This design was run with a modified .lib file in place of the original IHP SG13G2 PDK's. Gate delays, capacitances and power were changed (see the excerpt below), so these are not the results of the original IHP SG13G2. The PDK's .lef, .gds and wire RC files are unchanged.

$ cat src/rtl/fetch_pkg.sv
// Shared types and default constants for the instruction fetch unit.
//   fetch_state_t : fetch sequencer states
//   fetch_entry_t : one prefetch-queue slot {instr, pc}
//   DEFAULT_RESET_PC / DEFAULT_HALT_WORD : default parameter values for the top
package fetch_pkg;

  localparam logic [31:0] DEFAULT_RESET_PC  = 32'h0000_0000;
  localparam logic [31:0] DEFAULT_HALT_WORD = 32'hFFFF_FFFF;

  typedef enum logic [1:0] {
    IDLE   = 2'd0,
    FETCH  = 2'd1,
    HALTED = 2'd2
  } fetch_state_t;

  typedef struct packed {
    logic [31:0] instr;
    logic [31:0] pc;
  } fetch_entry_t;

endpackage

$ cat src/rtl/fetch_queue.sv
// Two-entry synchronous FIFO of fetch entries.
//   clk, rst_n : clock, synchronous active-low reset (clears contents)
//   push, push_data : enqueue request and entry
//   pop        : dequeue head (ignored when empty)
//   flush      : drop all entries; wins over push and pop
//   full, empty, head : status and current head entry
// Handshake: an entry is transferred out on any cycle where the consumer
// sees !empty and asserts pop; a push is accepted when not full or when a
// pop happens in the same cycle.
module fetch_queue
  import fetch_pkg::*;
(
  input  logic         clk,
  input  logic         rst_n,
  input  logic         push,
  input  fetch_entry_t push_data,
  input  logic         pop,
  input  logic         flush,
  output logic         full,
  output logic         empty,
  output fetch_entry_t head
);

  fetch_entry_t r_head;
  fetch_entry_t r_tail;
  logic [1:0]   r_count;
  logic         w_pop;
  logic         w_push;

  assign w_pop  = pop && (r_count != 2'd0);
  assign w_push = push && ((r_count != 2'd2) || w_pop);

  always_ff @(posedge clk) begin
    if (!rst_n) begin
      r_head  <= '0;
      r_tail  <= '0;
      r_count <= 2'd0;
    end else if (flush) begin
      r_count <= 2'd0;
    end else begin
      case ({w_push, w_pop})
        2'b10: begin
          if (r_count == 2'd0) r_head <= push_data;
          else                 r_tail <= push_data;
          r_count <= r_count + 2'd1;
        end
        2'b01: begin
          r_head  <= r_tail;
          r_count <= r_count - 2'd1;
        end
        2'b11: begin
          // Occupancy is unchanged; the new entry lands behind whatever remains.
          if (r_count == 2'd2) begin
            r_head <= r_tail;
            r_tail <= push_data;
          end else begin
            r_head <= push_data;
          end
        end
        default: ;
      endcase
    end
  end

  assign full  = (r_count == 2'd2);
  assign empty = (r_count == 2'd0);
  assign head  = r_head;

endmodule

$ cat src/rtl/instr_fetch_unit.sv
// Instruction fetch sequencer for a combinational-read instruction ROM.
// Owns the byte PC, drives the ROM word address, buffers fetched words in a
// 2-entry prefetch queue and presents the head to decode.
//   clk, rst_n      : clock, synchronous active-low reset
//   en              : fetch enable
//   redirect_valid, redirect_pc : branch/jump redirect (bits [1:0] ignored)
//   imem_address, imem_read     : ROM word address / same-cycle data
//   instr_valid, instr_data, instr_pc, instr_ready : decode handshake
//   halted          : fetch stopped on the halt word
//   o_dbg_state     : current sequencer state, for observation
// Handshake: the head transfers to decode on any cycle where instr_valid
// and instr_ready are both high; instr_valid never depends on instr_ready.
module instr_fetch_unit
  import fetch_pkg::*;
#(
  parameter int          D         = 6,
  parameter int          W         = 32,
  parameter logic [31:0] RESET_PC  = DEFAULT_RESET_PC,
  parameter logic [31:0] HALT_WORD = DEFAULT_HALT_WORD
) (
  input  logic         clk,
  input  logic         rst_n,
  input  logic         en,
  input  logic         redirect_valid,
  input  logic [31:0]  redirect_pc,
  output logic [D-1:0] imem_address,
  input  logic [W-1:0] imem_read,
  output logic         instr_valid,
  output logic [W-1:0] instr_data,
  output logic [31:0]  instr_pc,
  input  logic         instr_ready,
  output logic         halted,
  output logic [1:0]   o_dbg_state
);

  fetch_state_t r_state;
  fetch_state_t w_state_next;
  logic [31:0]  r_pc;
  logic         w_push;
  logic         w_pop;
  logic         w_full;
  logic         w_empty;
  fetch_entry_t w_head;
  fetch_entry_t w_push_entry;

  // A redirect hides the head so decode never consumes a wrong-path word.
  assign instr_valid = !w_empty && !redirect_valid;
  assign w_pop       = instr_valid && instr_ready;
  assign w_push      = (r_state == FETCH) && en && !redirect_valid &&
                       (!w_full || w_pop);

  assign w_push_entry = '{instr: imem_read, pc: r_pc};
  assign imem_address = r_pc[D+1:2];

  always_comb begin
    w_state_next = r_state;
    if (redirect_valid) begin
      w_state_next = FETCH;
    end else begin
      case (r_state)
        FETCH: begin
          if (!en)                                 w_state_next = IDLE;
          else if (w_push && imem_read == HALT_WORD) w_state_next = HALTED;
        end
        IDLE:    if (en) w_state_next = FETCH;
        HALTED:  w_state_next = HALTED;
        default: w_state_next = FETCH;
      endcase
    end
  end

  always_ff @(posedge clk) begin
    if (!rst_n) begin
      r_state <= FETCH;
      r_pc    <= RESET_PC;
    end else begin
      r_state <= w_state_next;
      if (redirect_valid) r_pc <= redirect_pc & 32'hFFFF_FFFC;
      else if (w_push)    r_pc <= r_pc + 32'd4;
    end
  end

  fetch_queue u_queue (
    .clk       (clk),
    .rst_n     (rst_n),
    .push      (w_push),
    .push_data (w_push_entry),
    .pop       (w_pop),
    .flush     (redirect_valid),
    .full      (w_full),
    .empty     (w_empty),
    .head      (w_head)
  );

  assign instr_data  = w_head.instr;
  assign instr_pc    = w_head.pc;
  assign halted      = (r_state == HALTED);
  assign o_dbg_state = r_state;

endmodule

$ cat config.mk
export PLATFORM = ihp-sg13g2
export DESIGN_NAME = instr_fetch_unit
export DESIGN_NICKNAME = d
export VERILOG_FILES = /design/src/rtl/fetch_pkg.sv /design/src/rtl/fetch_queue.sv /design/src/rtl/instr_fetch_unit.sv
export SDC_FILE = /design/constraint.sdc
export NUM_CORES = 1
export LEC_CHECK = 0
export BUFFER_PORTS_ARGS = -buffer_cell sg13g2_buf_2
export CAP_MARGIN = 30
export CELL_PAD_IN_SITES_DETAIL_PLACEMENT = 2
export CELL_PAD_IN_SITES_GLOBAL_PLACEMENT = 2
export CORE_UTILIZATION = 38
export DETAILED_ROUTE_END_ITERATION = 10
export GPL_TIMING_DRIVEN = 0
export LIB_FILES = /design/modified/sg13g2_stdcell_typ_1p20V_25C.lib
export PLACE_DENSITY_LB_ADDON = 0.1
export SLEW_MARGIN = 10
export SYNTH_ARGS = -nofsm -noshare
export SYNTH_HDL_FRONTEND = slang
export SYNTH_SLANG_ARGS = --single-unit
$ cat constraint.sdc
create_clock -name clk -period 3.1 [get_ports clk]
set_clock_uncertainty 0.2 [all_clocks]
set_input_delay 0.62 -clock clk [delete_from_list [all_inputs] [get_ports clk]]
set_output_delay 0.62 -clock clk [all_outputs]
set_load 0.03 [all_outputs]
$ cat ihp-sg13g2_excerpts/config.mk
# Some lines of ihp-sg13g2/config.mk
# A value set with ?= is a default, which the design's own settings replace.
export DONT_USE_CELLS += \
sg13g2_lgcp_1 \
sg13g2_sighold \
sg13g2_slgcp_1 \
sg13g2_dfrbp_2
export IO_PLACER_V ?= Metal2
export IO_PLACER_H ?= Metal3
export CORE_MARGIN ?= 17.5
export PLACE_DENSITY ?= 0.65
export MIN_ROUTING_LAYER    ?= Metal2
export MAX_ROUTING_LAYER    ?= Metal5
$ cat ihp-sg13g2_excerpts/tech.lef
# Some lines of ihp-sg13g2/lef/sg13g2_tech.lef
LAYER Metal1
  TYPE ROUTING ;
  DIRECTION HORIZONTAL ;
  PITCH 0.42 ;
  WIDTH 0.16 ;
END Metal1
LAYER Metal2
  TYPE ROUTING ;
  DIRECTION VERTICAL ;
  PITCH 0.48 ;
  WIDTH 0.20 ;
END Metal2
LAYER Metal3
  TYPE ROUTING ;
  DIRECTION HORIZONTAL ;
  PITCH 0.42 ;
  WIDTH 0.20 ;
END Metal3
LAYER Metal4
  TYPE ROUTING ;
  DIRECTION VERTICAL ;
  PITCH 0.48 ;
  WIDTH 0.20 ;
END Metal4
LAYER Metal5
  TYPE ROUTING ;
  DIRECTION HORIZONTAL ;
  PITCH 0.42 ;
  WIDTH 0.20 ;
END Metal5
# Some lines of ihp-sg13g2/lef/sg13g2_stdcell.lef
SITE CoreSite
  CLASS CORE ;
  SIZE 0.48 BY 3.78 ;
END CoreSite
$ cat ihp-sg13g2_excerpts/setRC.tcl
# Some lines of ihp-sg13g2/setRC.tcl
# Resistance in kohm and capacitance in pF, per um of wire. Final timing uses extracted values instead.
set_layer_rc -layer Metal2 -resistance 2.53519E-03 -capacitance 1.69121E-04
set_layer_rc -layer Metal3 -resistance 1.54329E-03 -capacitance 1.82832E-04
set_layer_rc -layer Metal4 -resistance 6.31424E-04 -capacitance 1.66454E-04
set_layer_rc -layer Metal5 -resistance 6.84051E-04 -capacitance 8.57431E-05
set_wire_rc -signal -resistance 2.07259E-03 -capacitance 1.73072E-04
set_wire_rc -clock -resistance 2.48603E-03 -capacitance 1.44812E-04
$ cat ihp-sg13g2_excerpts/modified/cells.lib
/* modified .lib: these are not the original PDK's values */
/* Excerpt of the modified library that the flow read. It holds, for a selection of cell families,
   the type with the most instances after synthesis (run 1). Some cells of the worst setup path
   after synthesis (run 1) are included. Some of that path's arcs have their delay table, with only
   the index points near the path's slews and loads. The other tables are samples, cut to their
   first index points. Other cells, attributes and tables are omitted. */
/* /design/modified/sg13g2_stdcell_typ_1p20V_25C.lib (modified) */
library (sg13g2_stdcell_typ_1p20V_25C) {
  delay_model : table_lookup;
  capacitive_load_unit (1,pf);
  leakage_power_unit : "1pW";
  time_unit : "1ns";
  voltage_unit : "1V";
  nom_voltage : 1.2;
  power_lut_template (POWER_7x7ds1) {
    variable_1 : input_transition_time;
    variable_2 : total_output_net_capacitance;
  }
  lu_table_template (TIMING_DELAY_7x7ds1) {
    variable_1 : input_net_transition;
    variable_2 : total_output_net_capacitance;
  }
  power_lut_template (passive_POWER_7x1ds1) {
    variable_1 : input_transition_time;
  }
  cell (sg13g2_a21oi_1) {
    area : 9.072;
    cell_leakage_power : 65.2519;
    pin (Y) {
      direction : "output";
      function : "!((A1*A2)+B1)";
      max_capacitance : 0.3;
      timing () {
        related_pin : "A1";
        timing_sense : negative_unate;
        timing_type : combinational;
        cell_rise (TIMING_DELAY_7x7ds1) {
          index_1 ("0.0186, 0.0966");
          index_2 ("0.001, 0.0234");
          values ( \
            "0.0290843, 0.110796", \
            "0.0450416, 0.13092" \
          );
        }
      }
    }
    pin (A1) {
      direction : "input";
      capacitance : 0.00250155;
      rise_capacitance : 0.00247831;
      fall_capacitance : 0.00252479;
    }
    pin (A2) {
      direction : "input";
      capacitance : 0.00253108;
      rise_capacitance : 0.00256953;
      fall_capacitance : 0.00249262;
    }
    pin (B1) {
      direction : "input";
      capacitance : 0.00238898;
      rise_capacitance : 0.0024475;
      fall_capacitance : 0.00233047;
    }
  }
  cell (sg13g2_and2_1) {
    area : 9.072;
    cell_leakage_power : 108.712;
    pin (X) {
      direction : "output";
      function : "(A*B)";
      max_capacitance : 0.3;
      timing () {
        related_pin : "A";
        timing_sense : positive_unate;
        timing_type : combinational;
        cell_rise (TIMING_DELAY_7x7ds1) {
          index_1 ("0.0186, 0.0966, 0.174");
          index_2 ("0.001, 0.0234");
          values ( \
            "0.0338117, 0.0688918", \
            "0.0502285, 0.085805", \
            "0.0610016, 0.0969995" \
          );
        }
      }
    }
    pin (A) {
      direction : "input";
      capacitance : 0.00241543;
      rise_capacitance : 0.00241715;
      fall_capacitance : 0.0024137;
    }
    pin (B) {
      direction : "input";
      capacitance : 0.00240931;
      rise_capacitance : 0.00246002;
      fall_capacitance : 0.0023586;
    }
  }
  cell (sg13g2_buf_1) {
    area : 7.2576;
    cell_leakage_power : 55.1585;
    pin (X) {
      direction : "output";
      function : "A";
      max_capacitance : 0.3;
      timing () {
        related_pin : "A";
        timing_sense : positive_unate;
        timing_type : combinational;
        cell_fall (TIMING_DELAY_7x7ds1) {
          index_1 ("0.0186, 0.0966, 0.174");
          index_2 ("0.001, 0.0234, 0.039, 0.0648");
          values ( \
            "0.0458475, 0.0938652, 0.124213, 0.174146", \
            "0.0743687, 0.123658, 0.154064, 0.204037", \
            "0.0917163, 0.142214, 0.172714, 0.22282" \
          );
        }
      }
    }
    pin (A) {
      direction : "input";
      capacitance : 0.00174281;
      rise_capacitance : 0.0017654;
      fall_capacitance : 0.00172022;
    }
  }
  cell (sg13g2_buf_2) {
    area : 9.072;
    pin (X) {
      direction : "output";
      function : "A";
      max_capacitance : 0.6;
      timing () {
        related_pin : "A";
        timing_sense : positive_unate;
        timing_type : combinational;
        cell_fall (TIMING_DELAY_7x7ds1) {
          index_1 ("0.0186, 0.0966");
          index_2 ("0.001, 0.0468");
          values ( \
            "0.0531115, 0.106634", \
            "0.084676, 0.13933" \
          );
        }
      }
    }
    pin (A) {
      direction : "input";
      capacitance : 0.00201683;
      rise_capacitance : 0.00205051;
      fall_capacitance : 0.00198315;
    }
  }
  cell (sg13g2_dfrbpq_1) {
    area : 48.9888;
    cell_leakage_power : 500.306;
    pin (Q) {
      direction : "output";
      function : "IQ";
      max_capacitance : 0.3;
      timing () {
        related_pin : "CLK";
        timing_sense : non_unate;
        timing_type : rising_edge;
        cell_rise (TIMING_DELAY_7x7ds1) {
          index_1 ("0.0186, 0.0966, 0.174");
          index_2 ("0.001, 0.0234, 0.039");
          values ( \
            "0.12505, 0.177245, 0.211898", \
            "0.155106, 0.207762, 0.242507", \
            "0.175642, 0.2282, 0.262937" \
          );
        }
      }
    }
    pin (CLK) {
      direction : "input";
      capacitance : 0.0026035;
      rise_capacitance : 0.00279119;
      fall_capacitance : 0.00238453;
      internal_power () {
        rise_power (passive_POWER_7x1ds1) {
          index_1 ("0.0186, 0.0966, 0.174");
          values ( \
            "0.0203261, 0.0196153, 0.0196639" \
          );
        }
      }
    }
    pin (D) {
      direction : "input";
      capacitance : 0.00133444;
      rise_capacitance : 0.00132496;
      fall_capacitance : 0.00134394;
    }
    pin (RESET_B) {
      direction : "input";
      capacitance : 0.00478146;
      rise_capacitance : 0.00479079;
      fall_capacitance : 0.00477368;
    }
    ff (IQ,IQN) {
      clear : "RESET_B'";
      clocked_on : "CLK";
      next_state : "D";
    }
  }
  cell (sg13g2_inv_1) {
    area : 5.4432;
    cell_leakage_power : 48.5125;
    pin (Y) {
      direction : "output";
      function : "!(A)";
      max_capacitance : 0.3;
      timing () {
        related_pin : "A";
        timing_sense : negative_unate;
        timing_type : combinational;
        cell_rise (TIMING_DELAY_7x7ds1) {
          index_1 ("0.0186, 0.0966, 0.174");
          index_2 ("0.001, 0.0234");
          values ( \
            "0.010488, 0.0432974", \
            "0.020315, 0.0649633", \
            "0.0252242, 0.0821253" \
          );
        }
      }
    }
    pin (A) {
      direction : "input";
      capacitance : 0.00246601;
      rise_capacitance : 0.00251051;
      fall_capacitance : 0.00242151;
    }
  }
  cell (sg13g2_mux2_1) {
    area : 18.144;
    cell_leakage_power : 145.34;
    pin (X) {
      direction : "output";
      function : "(!S*A0)+(S*A1)";
      max_capacitance : 0.3;
      timing () {
        related_pin : "A0";
        timing_sense : positive_unate;
        timing_type : combinational;
        cell_rise (TIMING_DELAY_7x7ds1) {
          index_1 ("0.0186, 0.0966, 0.174");
          index_2 ("0.001, 0.0234");
          values ( \
            "0.0552114, 0.104564", \
            "0.0800298, 0.129615", \
            "0.0969185, 0.147128" \
          );
        }
      }
      internal_power () {
        related_pin : "S";
        rise_power (POWER_7x7ds1) {
          index_1 ("0.0186, 0.0966, 0.174");
          index_2 ("0.001, 0.0234");
          values ( \
            "0.0143413, 0.0149426", \
            "0.014197, 0.0147678", \
            "0.0141477, 0.0146067" \
          );
        }
      }
    }
    pin (A0) {
      direction : "input";
      capacitance : 0.00289177;
      rise_capacitance : 0.00293593;
      fall_capacitance : 0.0028476;
    }
    pin (A1) {
      direction : "input";
      capacitance : 0.00299999;
      rise_capacitance : 0.00304398;
      fall_capacitance : 0.00295601;
    }
    pin (S) {
      direction : "input";
      capacitance : 0.00525232;
      rise_capacitance : 0.00530045;
      fall_capacitance : 0.00520419;
    }
  }
  cell (sg13g2_nand4_1) {
    area : 10.8864;
    cell_leakage_power : 72.3417;
    pin (Y) {
      direction : "output";
      function : "!(A*B*C*D)";
      max_capacitance : 0.3;
      timing () {
        related_pin : "A";
        timing_sense : negative_unate;
        timing_type : combinational;
        cell_rise (TIMING_DELAY_7x7ds1) {
          index_1 ("0.0186, 0.0966");
          index_2 ("0.001, 0.0234");
          values ( \
            "0.0136272, 0.0453762", \
            "0.0262626, 0.066999" \
          );
        }
      }
    }
    pin (A) {
      direction : "input";
      capacitance : 0.00244038;
      rise_capacitance : 0.0024671;
      fall_capacitance : 0.00241364;
    }
    pin (B) {
      direction : "input";
      capacitance : 0.00255879;
      rise_capacitance : 0.00264093;
      fall_capacitance : 0.00247664;
    }
    pin (C) {
      direction : "input";
      capacitance : 0.00257471;
      rise_capacitance : 0.00266766;
      fall_capacitance : 0.00248176;
    }
    pin (D) {
      direction : "input";
      capacitance : 0.00254944;
      rise_capacitance : 0.00265308;
      fall_capacitance : 0.00244581;
    }
  }
  cell (sg13g2_nor2_1) {
    area : 7.2576;
    pin (Y) {
      direction : "output";
      function : "!(A+B)";
      max_capacitance : 0.3;
      timing () {
        related_pin : "A";
        timing_sense : negative_unate;
        timing_type : combinational;
        cell_rise (TIMING_DELAY_7x7ds1) {
          index_1 ("0.0186, 0.0966, 0.174");
          index_2 ("0.001, 0.0234, 0.039");
          values ( \
            "0.0310414, 0.127959, 0.194395", \
            "0.0485518, 0.15099, 0.21765", \
            "0.0580663, 0.171085, 0.238595" \
          );
        }
      }
    }
    pin (A) {
      direction : "input";
      capacitance : 0.00346638;
      rise_capacitance : 0.00343389;
      fall_capacitance : 0.00349887;
    }
    pin (B) {
      direction : "input";
      capacitance : 0.00332773;
      rise_capacitance : 0.00341176;
      fall_capacitance : 0.00324369;
    }
  }
  cell (sg13g2_nor3_1) {
    area : 9.072;
    cell_leakage_power : 101.74;
    pin (Y) {
      direction : "output";
      function : "!(A+B+C)";
      max_capacitance : 0.3;
      internal_power () {
        related_pin : "C";
        rise_power (POWER_7x7ds1) {
          index_1 ("0.0186, 0.0966");
          index_2 ("0.001, 0.0234, 0.039");
          values ( \
            "0.00480725, 0.00533605, 0.00532564", \
            "0.00458879, 0.00498887, 0.00501327" \
          );
        }
      }
    }
    pin (A) {
      direction : "input";
      capacitance : 0.00343252;
      rise_capacitance : 0.00338595;
      fall_capacitance : 0.00347907;
    }
    pin (B) {
      direction : "input";
      capacitance : 0.00344538;
      rise_capacitance : 0.00343442;
      fall_capacitance : 0.00345634;
    }
    pin (C) {
      direction : "input";
      capacitance : 0.00330459;
      rise_capacitance : 0.00339285;
      fall_capacitance : 0.00321633;
    }
  }
  cell (sg13g2_o21ai_1) {
    area : 9.072;
    cell_leakage_power : 138.038;
    pin (Y) {
      direction : "output";
      function : "!((A1+A2)*B1)";
      max_capacitance : 0.3;
      timing () {
        related_pin : "A1";
        timing_sense : negative_unate;
        timing_type : combinational;
        cell_rise (TIMING_DELAY_7x7ds1) {
          index_1 ("0.0186, 0.0966");
          index_2 ("0.001, 0.0234");
          values ( \
            "0.0367628, 0.122995", \
            "0.0524416, 0.140818" \
          );
        }
      }
    }
    pin (A1) {
      direction : "input";
      capacitance : 0.00323669;
      rise_capacitance : 0.00332561;
      fall_capacitance : 0.00314776;
    }
    pin (A2) {
      direction : "input";
      capacitance : 0.00320698;
      rise_capacitance : 0.00338644;
      fall_capacitance : 0.00302751;
    }
    pin (B1) {
      direction : "input";
      capacitance : 0.00308124;
      rise_capacitance : 0.00316764;
      fall_capacitance : 0.00299485;
    }
  }
  cell (sg13g2_or4_1) {
    area : 14.5152;
    cell_leakage_power : 81.9119;
    pin (X) {
      direction : "output";
      function : "(A+B+C+D)";
      max_capacitance : 0.3;
      timing () {
        related_pin : "A";
        timing_sense : positive_unate;
        timing_type : combinational;
        cell_rise (TIMING_DELAY_7x7ds1) {
          index_1 ("0.0186, 0.0966, 0.174");
          index_2 ("0.001, 0.0234, 0.039");
          values ( \
            "0.051338, 0.104265, 0.137846", \
            "0.0840788, 0.13689, 0.170482", \
            "0.106703, 0.160453, 0.193922" \
          );
        }
      }
    }
    pin (A) {
      direction : "input";
      capacitance : 0.00214792;
      rise_capacitance : 0.00215885;
      fall_capacitance : 0.00213698;
    }
    pin (B) {
      direction : "input";
      capacitance : 0.00207263;
      rise_capacitance : 0.00210177;
      fall_capacitance : 0.00204351;
    }
    pin (C) {
      direction : "input";
      capacitance : 0.00204544;
      rise_capacitance : 0.00208776;
      fall_capacitance : 0.00200314;
    }
    pin (D) {
      direction : "input";
      capacitance : 0.0019773;
      rise_capacitance : 0.00206385;
      fall_capacitance : 0.00189075;
    }
  }
  cell (sg13g2_tiehi) {
    area : 7.2576;
    cell_leakage_power : 38.3236;
    pin (L_HI) {
      direction : "output";
      function : "1";
    }
  }
  cell (sg13g2_xnor2_1) {
    area : 14.5152;
    cell_leakage_power : 206.453;
    pin (Y) {
      direction : "output";
      function : "!(A^B)";
      max_capacitance : 0.3;
      timing () {
        related_pin : "A";
        timing_sense : non_unate;
        timing_type : combinational;
        cell_rise (TIMING_DELAY_7x7ds1) {
          index_1 ("0.0186, 0.0966, 0.174");
          index_2 ("0.001, 0.0234");
          values ( \
            "0.0326377, 0.111849", \
            "0.0491627, 0.13115", \
            "0.0594283, 0.14782" \
          );
        }
      }
    }
    pin (A) {
      direction : "input";
      capacitance : 0.00432878;
      rise_capacitance : 0.00435433;
      fall_capacitance : 0.00430322;
    }
    pin (B) {
      direction : "input";
      capacitance : 0.003918;
      rise_capacitance : 0.0039344;
      fall_capacitance : 0.0039016;
    }
  }
}
The following results are with the modified .lib, not the original.
* Yosys cells after proc, flatten, opt, wreduce, memory -nomap -nowiden
Cells that the tools add are included.
** Cells by class
- $add $sub $neg :: 3
- Muxes and demuxes :: 13
- Bitwise operators :: 2
- Reductions and logical operators :: 24
- Equal/unequal tests :: 13
** Operator list (number)
- 2-to-1 mux 64 bit :: 4
- one-hot mux 64 bit (3 select lines) :: 1
- one-hot mux 64 bit (2 select lines) :: 1
- 2-to-1 mux 32 bit :: 2
- adder 32 x 3 -> 32 bit, second input constant :: 1
- equality test 32 bit, second input constant :: 1
- != test 2 bit, second input constant :: 5
- equality test 2 bit, second input constant :: 4
- logical AND 1 bit :: 8
- nonzero test 2 bit :: 4
- 2-to-1 mux 2 bit :: 3
- one-hot mux 2 bit (3 select lines) :: 1
- equality test 2 x 1 -> 1 bit, second input constant :: 2
- zero test 2 bit :: 2
- one-hot mux 2 bit (2 select lines) :: 1
- AND reduction 4 bit :: 1
- zero test 1 bit :: 3
- != test 3 x 2 -> 1 bit, second input constant :: 1
- AND reduction 3 bit :: 1
- nonzero test 3 bit :: 1
- adder 2 x 1 -> 2 bit, second input constant :: 1
- logical OR 1 bit :: 2
- inverter 1 bit :: 2
- AND reduction 2 bit :: 1
- 2 further kinds :: 2
** Word-level totals
- Word-level logic and storage cells :: 63
- Register bits :: 164

* Logic depth before layout (Yosys ltp)
Gate-level depths: netlist (run 1).
- Depth after elaboration :: 10
- Depth in mapped cells :: 9

* Hierarchy
A second synthesis (run 1) with hierarchy kept.
** Second synthesis, totals
- Cells, all modules :: 947
- Area total of the unflattened synthesis :: 16115.5 sq um
** By module, submodules not included
- fetch_queue :: area an instance 12134.7 sq um, cells an instance 675, times used 1, sequential area each 6368.5 sq um
- instr_fetch_unit :: area an instance 3980.8 sq um, cells an instance 272, times used 1, sequential area each 1567.6 sq um

* Worst setup path before layout (run 1)
No wires, ideal clock.
- Path kind :: input port to output port
- Start :: input redirect_valid
- End :: output instr_valid
- Cell stages on the path :: 5
- Setup slack :: 1128 ps
- Arrival :: 1152 ps
- Cells stage by stage :: buf_1 -> buf_2 -> buf_1 -> buf_2 -> nor2_1
** Between the ends
- Longest elaborated chain between the ends :: 2
** Ends and longest elaborated chain
- from (decl) :: RTL line instr_fetch_unit.sv:24 : input logic redirect_valid,
- zero test 1 bit :: RTL line instr_fetch_unit.sv:47 : assign instr_valid = !w_empty && !redirect_valid;
- logical AND 1 bit :: RTL line instr_fetch_unit.sv:47
- to (decl) :: RTL line instr_fetch_unit.sv:28 : output logic instr_valid,
No other way between the ends.

* Worst setup path in the final report (run 1)
Ends and elaborated chain as after synthesis.

* The excerpt's cells in the synthesized netlist (run 1)
** Cells by type
- dfrbpq_1 :: number 158, area of all instances 7740.2 sq um
- nor3_1 :: number 137, area of all instances 1242.9 sq um
- a21oi_1 :: number 90, area of all instances 816.5 sq um
- nor2_1 :: number 88, area of all instances 638.7 sq um
- mux2_1 :: number 69, area of all instances 1251.9 sq um
- and2_1 :: number 68, area of all instances 616.9 sq um
- inv_1 :: number 67, area of all instances 364.7 sq um
- buf_1 :: number 51, area of all instances 370.1 sq um
- buf_2 :: number 42, area of all instances 381.0 sq um
- nand4_1 :: number 30, area of all instances 326.6 sq um
- o21ai_1 :: number 29, area of all instances 263.1 sq um
- xnor2_1 :: number 14, area of all instances 203.2 sq um
- or4_1 :: number 7, area of all instances 101.6 sq um
- tiehi :: number 1, area of all instances 7.3 sq um
- other types (17) :: number 153, area of all instances 1790.8 sq um
- total :: number 1004, area of all instances 16115.5 sq um

* Cell delays on the worst setup path before layout (run 1)
No wires, ideal clock.
** Launch
- Path kind :: input port to output port
- Arrival at the input port :: 0.6200 ns
** Arc by arc
- buf_1 :: pins A->X, edge in and out fall->fall, slew at the input 0.0000 ns, output load 0.0090 pF, arc delay 0.0560 ns
- buf_2 :: pins A->X, edge in and out fall->fall, slew at the input 0.0323 ns, output load 0.0314 pF, arc delay 0.0943 ns
- buf_1 :: pins A->X, edge in and out fall->fall, slew at the input 0.0521 ns, output load 0.0264 pF, arc delay 0.1124 ns
- buf_2 :: pins A->X, edge in and out fall->fall, slew at the input 0.0773 ns, output load 0.0253 pF, arc delay 0.1057 ns
- nor2_1 :: pins A->Y, edge in and out fall->rise, slew at the input 0.0454 ns, output load 0.0300 pF, arc delay 0.1640 ns
** At the end point
- Arrival :: 1.1524 ns
- Required time :: 2.2800 ns
- Setup slack :: 1.1276 ns

The following results are with the modified .lib, not the original.
==> results of run 1 <==
[report_power, final]
| part | total (uW) | internal [uW] | switching (uW) |
|---|---|---|---|
| Combinational | 538 | 218 | 320 |
| Sequential | 5310 | 5280 | 30.1 |
| Clock | 2520 | 1860 | 659 |
| Total | 8370 | 7360 | 1010 |
[through the flow]
stage          setup slack (ps)  instance area (um^2)  cells  power [uW]  util [%]
5_1_grt                     391                 20600   1423        8550      49.0
3_5_place_dp                489                 19000   1372        5890      45.4
2_1_floorplan              1130                 17300   1162        5660         -
3_3_place_gp                870                 18500   1297        5850      44.1
6_report                    463                 20600   1423        8370      49.0
4_1_cts                     485                 20600   1423        8390      49.0
[registers in the layout, summed over array words and instances, names as in the netlist]
| name | cells |
|---|---|
| u_queue.head | 62 |
| u_queue.r_tail | 62 |
| r_pc | 30 |
| o_dbg_state | 2 |
| u_queue.r_count | 2 |
[layer usage]
| metal | share of wire [%] | global-route usage [%] | vias up |
|---|---|---|---|
| Metal1 | - | - | 4239 |
| Metal2 | 54 | 28.3 | 4029 |
| Metal3 | 43 | 16.4 | 188 |
| Metal4 | 3.1 | 0.113 | 0 |
| Metal5 | 0 | 0 | - |
[cells by family after synthesis]
group | after synthesis | synth area share, %
AOI/OAI and AO/OA | 121 | 6.85
DFF | 158 | 48.0
buffers and inverters | 177 | 8.68
other | 2 | 0.0901
xor gates and xnor gates | 14 | 1.26
and+or+nand+nor | 463 | 27.3
muxes | 69 | 7.77
[worst paths after layout]
kind	to	slack (ps)
worst max register to register	u_queue.head[34]$_SDFFE_PN0P_	1330
worst max-delay path	instr_valid	460
worst min-delay path	u_queue.head[40]$_SDFFE_PN0P_	40
worst min register to register	u_queue.head[40]$_SDFFE_PN0P_	40
[worst reg2reg max path, stage by stage (launching register included)]
cell and delay [ps]:
dfrbpq_1 130, buf_4 70, buf_1 140, nor2_1 70
nor3_1 60, buf_2 130, buf_8 90, buf_1 200
buf_2 140, buf_1 170, a21oi_1 80, nor3_1 130
nor3_1 50
[cell usage in the layout (no fill, tap or decap), types with 3 or more instances in the layout]
cell type / count
buf_2: 177
dfrbpq_1: 158
tiehi: 158
nor3_1: 137
buf_1: 126
a21oi_1: 90
nor2_1: 88
mux2_1: 69
and2_1: 68
inv_1: 67
and3_1: 63
buf_8: 37
nand4_1: 30
o21ai_1: 29
nand3_1: 22
nand2_1: 17
buf_16: 16
buf_4: 15
xnor2_1: 14
nor4_1: 11
nand2b_1: 8
or4_1: 7
or2_1: 3
and4_1: 3
[final cells by class]
cell class              count  area, um^2
tie cells                 160        1160
inverters                  67         365
multi-input cells         667        6960
fillers                  2756       21400
plain buffers             110        1030
repair buffers            210        1770
clock buffers              51        1530
flip-flops and latches    158        7740
==> insert_results.sql, run 1 <==
INSERT INTO impl_metrics (metric_group, metric, value, unit) VALUES
('synthesis', 'synth_area_per_cell', '16.1', 'um^2'),
('place', 'finalWeightedCongestion', '0.496', ''),
('hold_path', 'hold_path_startpoint', 'u_queue.head[40]$_SDFFE_PN0P_', ''),
('clock_network', 'worst_skew_pair.late_latency', '290', 'ps'),
('synthesis', 'synth_largest_type_area_fraction', '48.0', '%'),
('pwr', 'total_leakage_power', '0.947', 'uW'),
('clock_network', 'cts-buffers-inserted', '49', ''),
('synthesis', 'synthesis.area', '16100', 'um^2'),
('detailed_routing', 'wl_per_cell', '33.2', 'um'),
('setup_path', 'timing.critical_path.from', 'redirect_valid', ''),
('setup_path', 'critical_path.startpoint_type', 'input pin', ''),
('status', 'failed_checks', 'max-fanout violations', ''),
('floorplanning', 'die_h', '241', 'um'),
('pwr', 'power.density_cell_area', '407', 'nW/um^2'),
('final_layout', 'num_antenna_cells', '0', ''),
('global_routing', 'grt_antenna_before_repair', '0', ''),
('synthesis', 'ys_seq_elements', '158', ''),
('final_layout', 'drive_gt1_share', '17.6', '%'),
('detailed_routing', 'initialDrtViolationCount', '451', ''),
('clock_network', 'hold_buffers', '0', ''),
('clock_network', 'post_cts.repair.setup_buffers', '0', ''),
('floorplanning', 'io_pins', '143', ''),
('floorplanning', 'floorplan.initialDensity', '38.4', '%'),
('detailed_routing', 'ant_nets', '0', ''),
('timing', 'grt_setup_unrepaired', 'no', ''),
('floorplanning', 'nWellTaps', '0', ''),
('setup_path', 'crit_path_buf_inv_count', '8', ''),
('detailed_routing', 'dr_total_vias', '8456', ''),
('synthesis', 'syn-instance-count', '1004', ''),
('clock_network', 'cts.repair.resized', '0', ''),
('global_routing', 'largest_net_degree_at_the_start_of_global_routing', '17', ''),
('timing', 'tightest_pin_transition', '301', 'ps'),
('synthesis', 'synth_area_leader_cell', 'dfrbpq_1', ''),
('pwr', 'worst_ir_drop_vdd', '4.79', 'mV'),
('synthesis', 'synth-seq-area-share', '48.0', '%'),
('timing', 'setup_viol', '0', ''),
('setup_path', 'setup.worst_path.class', 'input pin to output pin', ''),
('flow_run', 'max_cap_violations', '0', ''),
('synthesis', 'synth.lib_cells_used.distinct', '31', ''),
('detailed_routing', 'routed_wl', '47.3', 'mm'),
('detailed_routing', 'wl_metal4', '1.44', 'mm'),
('global_routing', 'grt_pass1_wl', '70.8', 'mm'),
('timing', 'finalCriticalPeriod', '2640', 'ps'),
('clock_network', 'cts_sinks', '158', ''),
('floorplanning', 'chipWidth', '241', 'um'),
('place', 'port_buffers', '135', ''),
('clock_network', 'clockBufferDepth', '3', ''),
('setup_path', 'path_cells', 'buf_1 > buf_2 > buf_1 > buf_1 > buf_1 > buf_2 > buf_1 > nor2_1 > buf_2', ''),
('synthesis', 'ys_top_cells_by_count', '158 x dfrbpq_1, 137 x nor3_1, 90 x a21oi_1', ''),
('setup_path', 'crit_path_max_delay_family', 'buffers and inverters', ''),
('setup_path', 'ff2ff_path_depth', '12', ''),
('setup_path', 'crit_path_frequent_cell', 'buf_1', ''),
('timing', 'slew-limit-headroom', '88.0', '%'),
('setup_path', 'critPathMaxStageDelay', '190', 'ps'),
('detailed_routing', 'dr.pass1.iters', '5', ''),
('detailed_routing', 'metal2_length', '25.6', 'mm'),
('clock_network', 'clock_tree.root_cell', 'buf_8', ''),
('status', 'outcome', 'finished with violations', ''),
('timing', 'hold_violations', '0', ''),
('setup_path', 'crit_fanout', '8', ''),
('setup_path', 'required', '2280', 'ps'),
('timing', 'number_of_max_fanout_violations_in_the_final_report', '1', ''),
('timing', 'fin_worst_hold_slack', '36.3', 'ps'),
('synthesis', 'postSynth.topFlopCell', 'dfrbpq_1', ''),
('global_routing', 'grt.total_usage', '10.9', '%'),
('setup_path', 'critical-path-slowest-cell', 'buf_1', ''),
('detailed_routing', 'metal3WireLength', '20.2', 'mm'),
('timing', 'fin_tns_setup', '0', 'ps'),
('global_routing', 'grt_pass1_vias', '9103', ''),
('floorplanning', 'die_area', '58000', 'um^2'),
('final_layout', 'area.growth.synth_to_final', '27.6', '%');
(Power assumes the default switching activity.)
==> run 2: changes to the inputs <==
CORE_UTILIZATION = 40   (was 38)
The following results are with the modified .lib, not the original.
==> run 2 against run 1 <==
Compared with the run above:
- the flow still finishes with violations (max-fanout violations)
- non-clock buffer count stayed put
- sequential share of layout area did not move
- power increased by 0.19%
- register-to-register slack worse by 20 ps
- sequential power hardly changed
- utilization up 3.2 points
- final cell count stayed put
- global-route usage rose by 0.62 points
- critical endpoint unchanged
- largest cell class unchanged
==> insert_results.sql, run 2 (same netlist as run 1, synthesis figures left out) <==
INSERT INTO impl_metrics (metric_group, metric, value, unit) VALUES
('status', 'outcome', 'finished with violations', ''),
('status', 'failed_checks', 'max-fanout violations', ''),
('timing', 'slew-limit-headroom', '87.8', '%'),
('timing', 'grt_setup_unrepaired', 'no', ''),
('setup_path', 'timing.rr.start', 'u_queue.r_count[1]$_SDFFE_PP0P_', ''),
('clock_network', 'cts-buffers-inserted', '49', ''),
('final_layout', 'area.growth.synth_to_final', '27.6', '%'),
('setup_path', 'timing.critical_path.from', 'redirect_valid', ''),
('clock_network', 'htree_num_levels', '5', ''),
('setup_path', 'crit_path_buf_inv_count', '8', ''),
('detailed_routing', 'drt_drc_violations_left', '0', ''),
('detailed_routing', 'ant_nets', '0', ''),
('final_layout', 'multiInputGateArea', '6960', 'um^2'),
('pwr', 'total_leakage_power', '0.845', 'uW'),
('setup_path', 'crit_fanout', '8', ''),
('setup_path', 'worst-endpoint-arrival', '1760', 'ps'),
('setup_path', 'type_of_destination_of_the_critical_path', 'output pin', ''),
('timing', 'fin_tns_setup', '0', 'ps'),
('place', 'finalWeightedCongestion', '0.485', ''),
('floorplanning', 'floorplan.initialDensity', '41.0', '%'),
('timing', 'number_of_max_fanout_violations_in_the_final_report', '1', ''),
('setup_path', 'path_cells', 'buf_1 > buf_2 > buf_1 > buf_1 > buf_1 > buf_2 > buf_1 > nor2_1 > buf_2', ''),
('clock_network', 'clockBufferDepth', '3', ''),
('setup_path', 'critPathMaxStageDelay', '190', 'ps'),
('clock_network', 'cts.repair.resized', '0', ''),
('final_layout', 'final_net_count', '1492', ''),
('setup_path', 'critical-path-slowest-cell', 'buf_1', ''),
('final_layout', 'most_common_library_cell_in_the_layout_ignoring_fill_and_taps', 'buf_2', ''),
('timing', 'setup_viol', '0', ''),
('global_routing', 'grt.total_usage', '11.5', '%'),
('detailed_routing', 'dr.pass1.iters', '5', ''),
('final_layout', 'drive_gt1_share', '17.6', '%'),
('setup_path', 'setup.reg_to_reg.worst_slack', '1310', 'ps'),
('hold_path', 'hold_path_startpoint', 'u_queue.head[28]$_SDFFE_PN0P_', ''),
('detailed_routing', 'wl_per_cell', '33.8', 'um'),
('clock_network', 'worst_skew_pair.late_latency', '290', 'ps'),
('pwr', 'report.power.total', '8380', 'uW'),
('global_routing', 'grt_pass1_wl', '72.0', 'mm'),
('timing', 'final.period_utilization', '83.4', '%'),
('final_layout', 'num_antenna_cells', '0', ''),
('final_layout', 'num-fill-cells', '2557', ''),
('clock_network', 'cts_tree', 'done', ''),
('floorplanning', 'die_area', '55600', 'um^2'),
('detailed_routing', 'vias_per_cell', '5.94', ''),
('flow_run', 'max_cap_violations', '0', ''),
('floorplanning', 'nWellTaps', '0', ''),
('timing', 'final_max_slew_viol_count', '0', ''),
('clock_network', 'hold_buffers', '0', ''),
('setup_path', 'setup.worst_path.class', 'input pin to output pin', ''),
('timing', 'fin_worst_hold_slack', '37.1', 'ps'),
('setup_path', 'crit_path_frequent_cell', 'buf_1', ''),
('pwr', 'power.density_cell_area', '408', 'nW/um^2'),
('place', 'port_buffers', '135', ''),
('timing', 'fmax', '0.387', 'GHz'),
('floorplanning', 'floorplan.rows', '52', ''),
('clock_network', 'clock_tree.root_cell', 'buf_8', ''),
('final_layout', 'area.sequential', '7740', 'um^2'),
('timing', 'finalCriticalPeriod', '2580', 'ps'),
('global_routing', 'largest_net_degree_at_the_start_of_global_routing', '17', ''),
('detailed_routing', 'initialDrtViolationCount', '454', ''),
('setup_path', 'required', '2280', 'ps'),
('floorplanning', 'die_h', '236', 'um'),
('detailed_routing', 'routed_wl', '48.1', 'mm'),
('global_routing', 'grt-ovfl-total', '0', ''),
('floorplanning', 'io_pins', '143', ''),
('floorplanning', 'placeableCoreArea', '39300', 'um^2'),
('final_layout', 'mostFrequentLayoutCells', '177 x buf_2, 158 x dfrbpq_1, 158 x tiehi, 137 x nor3_1, 126 x buf_1', ''),
('clock_network', 'post_cts.repair.setup_buffers', '0', ''),
('setup_path', 'critical_path.startpoint_type', 'input pin', ''),
('hold_path', 'worstHoldPathType', 'flop to flop', ''),
('place', 'dp_hpwl', '36.6', 'mm'),
('floorplanning', 'chipWidth', '236', 'um'),
('setup_path', 'crit_path_max_delay_family', 'buffers and inverters', ''),
('clock_network', 'cts_sinks', '158', ''),
('timing', 'hold_violations', '0', ''),
('global_routing', 'grt_antenna_before_repair', '0', ''),
('timing', 'tightest_pin_transition', '306', 'ps'),
('detailed_routing', 'dr_total_vias', '8459', ''),
('global_routing', 'grt_pass1_vias', '9151', ''),
('pwr', 'worst_ir_drop_vdd', '14.3', 'mV'),
('clock_network', 'clkSlewWorstSetupHoldPaths', '20', 'ps');
-- run 2: where the power goes --
part / total, uW / internal (uW) / switching (uW)
combinational: 541 / 218 / 323
sequential: 5320 / 5280 / 32.0
clock: 2530 / 1860 / 670
total: 8380 / 7360 / 1020
-- run 2: final cells by class --
class	instances	area share, %
Sequential cell	158	37.6
Multi-Input combinational cell	667	33.9
Timing Repair Buffer	210	8.60
Clock buffer	51	7.46
Tie cell	160	5.65
Buffer	110	5.03
Inverter	67	1.77
-- run 2: path summary, 6_finish.rpt --
kind                              endpoint  cells after the start
max                            instr_valid                      9
min          u_queue.head[28]$_SDFFE_PN0P_                      2
max reg2reg   u_queue.head[8]$_SDFFE_PN0P_                     12
min reg2reg  u_queue.head[28]$_SDFFE_PN0P_                      2
-- run 2: through the flow --
step	util [%]	area (um^2)	std cells	setup WS [ps]
2_1_floorplan	-	17300	1162	1130
3_3_place_gp	47.0	18500	1297	892
3_5_place_dp	48.4	19000	1372	496
4_1_cts	52.3	20600	1423	505
5_1_grt	52.3	20600	1423	383
6_report	52.3	20600	1423	516
-- run 2: layer usage --
metal   vias to the layer above  wire length (um)  global-route usage, %
Metal5                        -                 6                      0
Metal4                        2              1370                  0.306
Metal3                      188             20200                   17.1
Metal2                     4033             26500                   30.0
Metal1                     4236                 -                      -
-- run 2: worst reg2reg max path, stage delays in order, from the launching register on --
cell      delay (ps)
dfrbpq_1         130
buf_4             70
buf_1            130
nor2_1            60
nor3_1            70
buf_2            140
buf_8             90
buf_1            230
buf_2            150
buf_1            170
a21oi_1           70
nor3_1           140
nor3_1            50
==> run 3: changes to the inputs <==
ABC_AREA = 1   (was not set)
CORE_UTILIZATION = 32   (was 40)
clock period = 2.1 ns   (was 3.1 ns; I/O delays follow)
The following results are with the modified .lib, not the original.
==> run 3 against run 2 <==
Compared with the run above:
- the flow still finishes with violations (max-fanout violations)
- sequential cell count did not move
- register-to-register slack worse by 860 ps
- synthesized cell count rose by 14%
- area after synthesis down 2.9%
- largest power group unchanged
- utilization decreased by 11 points
- sequential share of layout area grew 1.0 points
- worst setup slack got worse by 340 ps
- worst hold slack worse by 12 ps
- combinational power increased by 51%
==> insert_results.sql, run 3 <==
INSERT INTO impl_metrics (metric_group, metric, value, unit) VALUES
('pwr', 'worst_ir_drop_vdd', '22.2', 'mV'),
('detailed_routing', 'ant_nets', '0', ''),
('floorplanning', 'chipWidth', '256', 'um'),
('synthesis', 'synth.lib_cells_used.distinct', '22', ''),
('synthesis', 'synth_area_leader_cell', 'dfrbpq_1', ''),
('timing', 'hold_violations', '0', ''),
('pwr', 'total_leakage_power', '1.23', 'uW'),
('timing', 'finalCriticalPeriod', '1920', 'ps'),
('status', 'outcome', 'finished with violations', ''),
('pwr', 'report.power.total', '12400', 'uW'),
('place', 'finalWeightedCongestion', '0.501', ''),
('global_routing', 'grt_pass1_wl', '66.0', 'mm'),
('setup_path', 'timing.rr.start', 'u_queue.r_count[0]$_SDFFE_PP0P_', ''),
('setup_path', 'critPathMaxStageDelay', '190', 'ps'),
('final_layout', 'layout.core_utilization', '41.4', '%'),
('global_routing', 'grt_antenna_before_repair', '0', ''),
('detailed_routing', 'initialDrtViolationCount', '240', ''),
('floorplanning', 'floorplan.initialDensity', '32.3', '%'),
('final_layout', 'multiInputGateArea', '5640', 'um^2'),
('clock_network', 'clockBufferDepth', '3', ''),
('timing', 'setup_viol', '0', ''),
('hold_path', 'hold_depth', '4', ''),
('synthesis', 'synthMostInstantiatedCell', 'inv_1', ''),
('global_routing', 'largest_net_degree_at_the_start_of_global_routing', '17', ''),
('hold_path', 'worstHoldPathType', 'flop to flop', ''),
('flow_run', 'max_cap_violations', '0', ''),
('detailed_routing', 'vias_per_cell', '5.12', ''),
('setup_path', 'ff2ff_path_depth', '18', ''),
('timing', 'layout_setup_ws', '177', 'ps'),
('global_routing', 'grt-ovfl-total', '0', ''),
('setup_path', 'type_of_destination_of_the_critical_path', 'flop', ''),
('pwr', 'power.density_cell_area', '622', 'nW/um^2'),
('clock_network', 'hold_buffers', '0', ''),
('setup_path', 'crit_path_max_delay_family', 'buffers and inverters', ''),
('detailed_routing', 'metal2_length', '23.3', 'mm'),
('final_layout', 'num_antenna_cells', '0', ''),
('synthesis', 'synth_area_per_cell', '13.6', 'um^2'),
('timing', 'final.period_utilization', '91.6', '%'),
('setup_path', 'crit_path_buf_inv_count', '12', ''),
('final_layout', 'drive_gt1_share', '13.6', '%'),
('global_routing', 'grt.total_usage', '8.95', '%'),
('detailed_routing', 'routed_wl', '43.9', 'mm'),
('final_layout', 'area.sequential', '7740', 'um^2'),
('clock_network', 'post_cts.repair.setup_buffers', '0', ''),
('detailed_routing', 'drt_drc_violations_left', '0', ''),
('setup_path', 'worst-endpoint-arrival', '1920', 'ps'),
('clock_network', 'htree_num_levels', '5', ''),
('timing', 'tightest_pin_transition', '251', 'ps'),
('clock_network', 'clock_tree.root_cell', 'buf_8', ''),
('clock_network', 'clkSlewWorstSetupHoldPaths', '20', 'ps'),
('setup_path', 'path_cells', 'buf_2 > buf_1 > inv_1 > nand2_1 > inv_1 > nand2_1 > nor2_1 > inv_1 > nand2_1 > buf_2 > nand2_1 > buf_1 > buf_2 > buf_1 > buf_1 > buf_1 > a21o_1 > inv_1', ''),
('synthesis', 'postSynth.topFlopCell', 'dfrbpq_1', ''),
('place', 'dp_hpwl', '35.4', 'mm'),
('global_routing', 'grt_pass1_vias', '8916', ''),
('floorplanning', 'placeableCoreArea', '48400', 'um^2'),
('final_layout', 'mostFrequentLayoutCells', '287 x inv_1, 258 x o21ai_1, 194 x nand2_1, 158 x dfrbpq_1, 158 x tiehi', ''),
('floorplanning', 'floorplan.rows', '58', ''),
('synthesis', 'synthesis.yosys.warnings', '1', ''),
('detailed_routing', 'dr.pass1.iters', '4', ''),
('place', 'port_buffers', '136', ''),
('timing', 'fmax', '0.520', 'GHz'),
('hold_path', 'hold_path_sink', 'u_queue.r_tail[2]$_SDFFE_PN0P_', ''),
('clock_network', 'cts_tree', 'done', ''),
('detailed_routing', 'metal3WireLength', '20.3', 'mm'),
('timing', 'slew-limit-headroom', '90.0', '%'),
('floorplanning', 'die_area', '65600', 'um^2'),
('final_layout', 'area.growth.synth_to_final', '28.0', '%'),
('synthesis', 'synth_top_cells_by_area', 'dfrbpq_1 49%, o21ai_1 15%, inv_1 10%', ''),
('clock_network', 'cts_sinks', '158', ''),
('detailed_routing', 'routed.top_layer', 'Metal5', ''),
('floorplanning', 'nWellTaps', '0', ''),
('synthesis', 'syn-instance-count', '1148', ''),
('setup_path', 'setup.reg_to_reg.worst_slack', '450', 'ps'),
('status', 'failed_checks', 'max-fanout violations', ''),
('synthesis', 'synthesis.area', '15600', 'um^2'),
('timing', 'final_max_slew_viol_count', '0', ''),
('synthesis', 'synth_largest_type_area_fraction', '49.5', '%'),
('detailed_routing', 'wl_metal4', '313', 'um'),
('final_layout', 'final_cells', '1557', ''),
('final_layout', 'num-fill-cells', '3411', ''),
('setup_path', 'crit-reg2reg-capture', 'u_queue.r_tail[25]$_SDFFE_PN0P_', ''),
('synthesis', 'ys_top_cells_by_count', '287 x inv_1, 258 x o21ai_1, 194 x nand2_1', ''),
('final_layout', 'most_common_library_cell_in_the_layout_ignoring_fill_and_taps', 'inv_1', ''),
('setup_path', 'crit_fanout', '8', ''),
('place', 'dp_worst_setup_slack', '-361', 'ps'),
('setup_path', 'crit_path_frequent_cell', 'buf_1', ''),
('detailed_routing', 'dr_total_vias', '7977', ''),
('setup_path', 'setup.worst_path.class', 'input pin to flop', ''),
('floorplanning', 'die_h', '256', 'um'),
('clock_network', 'cts-buffers-inserted', '49', ''),
('setup_path', 'critical_path.startpoint_type', 'input pin', ''),
('setup_path', 'required', '2090', 'ps'),
('place', 'placed_cells_incl_taps', '1507', ''),
('synthesis', 'synth-seq-area-share', '49.5', '%'),
('synthesis', 'ys_seq_elements', '158', ''),
('detailed_routing', 'wl_per_cell', '28.2', 'um'),
('setup_path', 'critical-path-slowest-cell', 'buf_1', ''),
('floorplanning', 'io_pins', '143', ''),
('timing', 'number_of_max_fanout_violations_in_the_final_report', '1', ''),
('final_layout', 'final_net_count', '1626', ''),
('hold_path', 'hold_path_startpoint', 'u_queue.r_tail[2]$_SDFFE_PN0P_', ''),
('clock_network', 'worst_skew_pair.late_latency', '290', 'ps'),
('timing', 'grt_setup_unrepaired', 'no', '');
## run 3: changes by cell type in the layout (fill, tap and decap cells not counted), moves of 87 or more
cell     previous run  this run
a21oi_1            90         1
inv_1              67       287
nand2_1            17       194
nor2_1             88         1
nor3_1            137         0
o21ai_1            29       258
## run 3: how the worst max path moves through the flow
stage | start | cells after the start | to | slack (ps)
CTS | redirect_valid | 15 | u_queue.head[30]$_SDFFE_PN0P_ | 90
global placement | redirect_valid | 11 | u_queue.head[30]$_SDFFE_PN0P_ | 60
finish | redirect_valid | 18 | u_queue.r_tail[62]$_SDFFE_PN0P_ | 180
detailed placement | redirect_valid | 14 | u_queue.head[27]$_SDFFE_PN0P_ | -360
floorplan | redirect_valid | 16 | u_queue.r_tail[10]$_SDFFE_PN0P_ | 620
global route | redirect_valid | 18 | u_queue.r_tail[62]$_SDFFE_PN0P_ | 10
## run 3: metal layers
| layer | up-vias | track usage (%) |
|---|---|---|
| Metal2 | 3561 | 21.2 |
| Metal1 | 4361 | - |
| Metal3 | 52 | 15.1 |
| Metal4 | 3 | 0.119 |
| Metal5 | - | 0 |
## run 3: worst reg2reg max path, stage delays in order, from the launching register on
cell	delay, ps
dfrbpq_1	150
inv_1	30
nand2_1	20
nand2_1	20
inv_1	30
nand2_1	80
nor2_1	90
inv_1	20
nand2_1	10
buf_2	90
nand2_1	30
buf_1	100
buf_2	100
buf_1	150
buf_1	130
buf_1	170
o21ai_1	70
nand2_1	30
inv_1	10
## run 3: cell families after synthesis
| family | count (synthesis) | share of synthesized area [%] |
|---|---|---|
| buf+inv | 373 | 14.4 |
| other cells | 2 | 0.0928 |
| compound gates | 340 | 21.6 |
| simple gates | 268 | 13.8 |
| flops | 158 | 49.5 |
| xor+xnor | 7 | 0.650 |
## run 3: where the power goes
group	switching, uW	internal, uW
combinational	475	340
sequential	51.8	7850
clock	990	2740
total	1520	10900
## run 3: cell type report
cell class                      instances  share of cell area, %
Tie cell                              160                   5.80
Sequential cell                       158                   38.7
Buffer                                 76                   3.07
Clock buffer                           51                   7.66
Multi-Input combinational cell        615                   28.2
Inverter                              296                   8.13
Timing Repair Buffer                  201                   8.54
## run 3: stage by stage
step                      hold WS [ps]  instance area (um^2)  setup TNS, ps
after floorplan                   10.8                 16800              0
after global placement            16.9                 18000              0
after detailed placement          20.5                 18500         -14920
final                             25.3                 20000              0
after CTS                         26.1                 20000              0
after global routing              8.58                 20000              0
## run 3: repair_timing
item,in CTS,in global routing
pin swaps,0,0
endpoints found under the setup margin,16,7
resized for setup,0,3
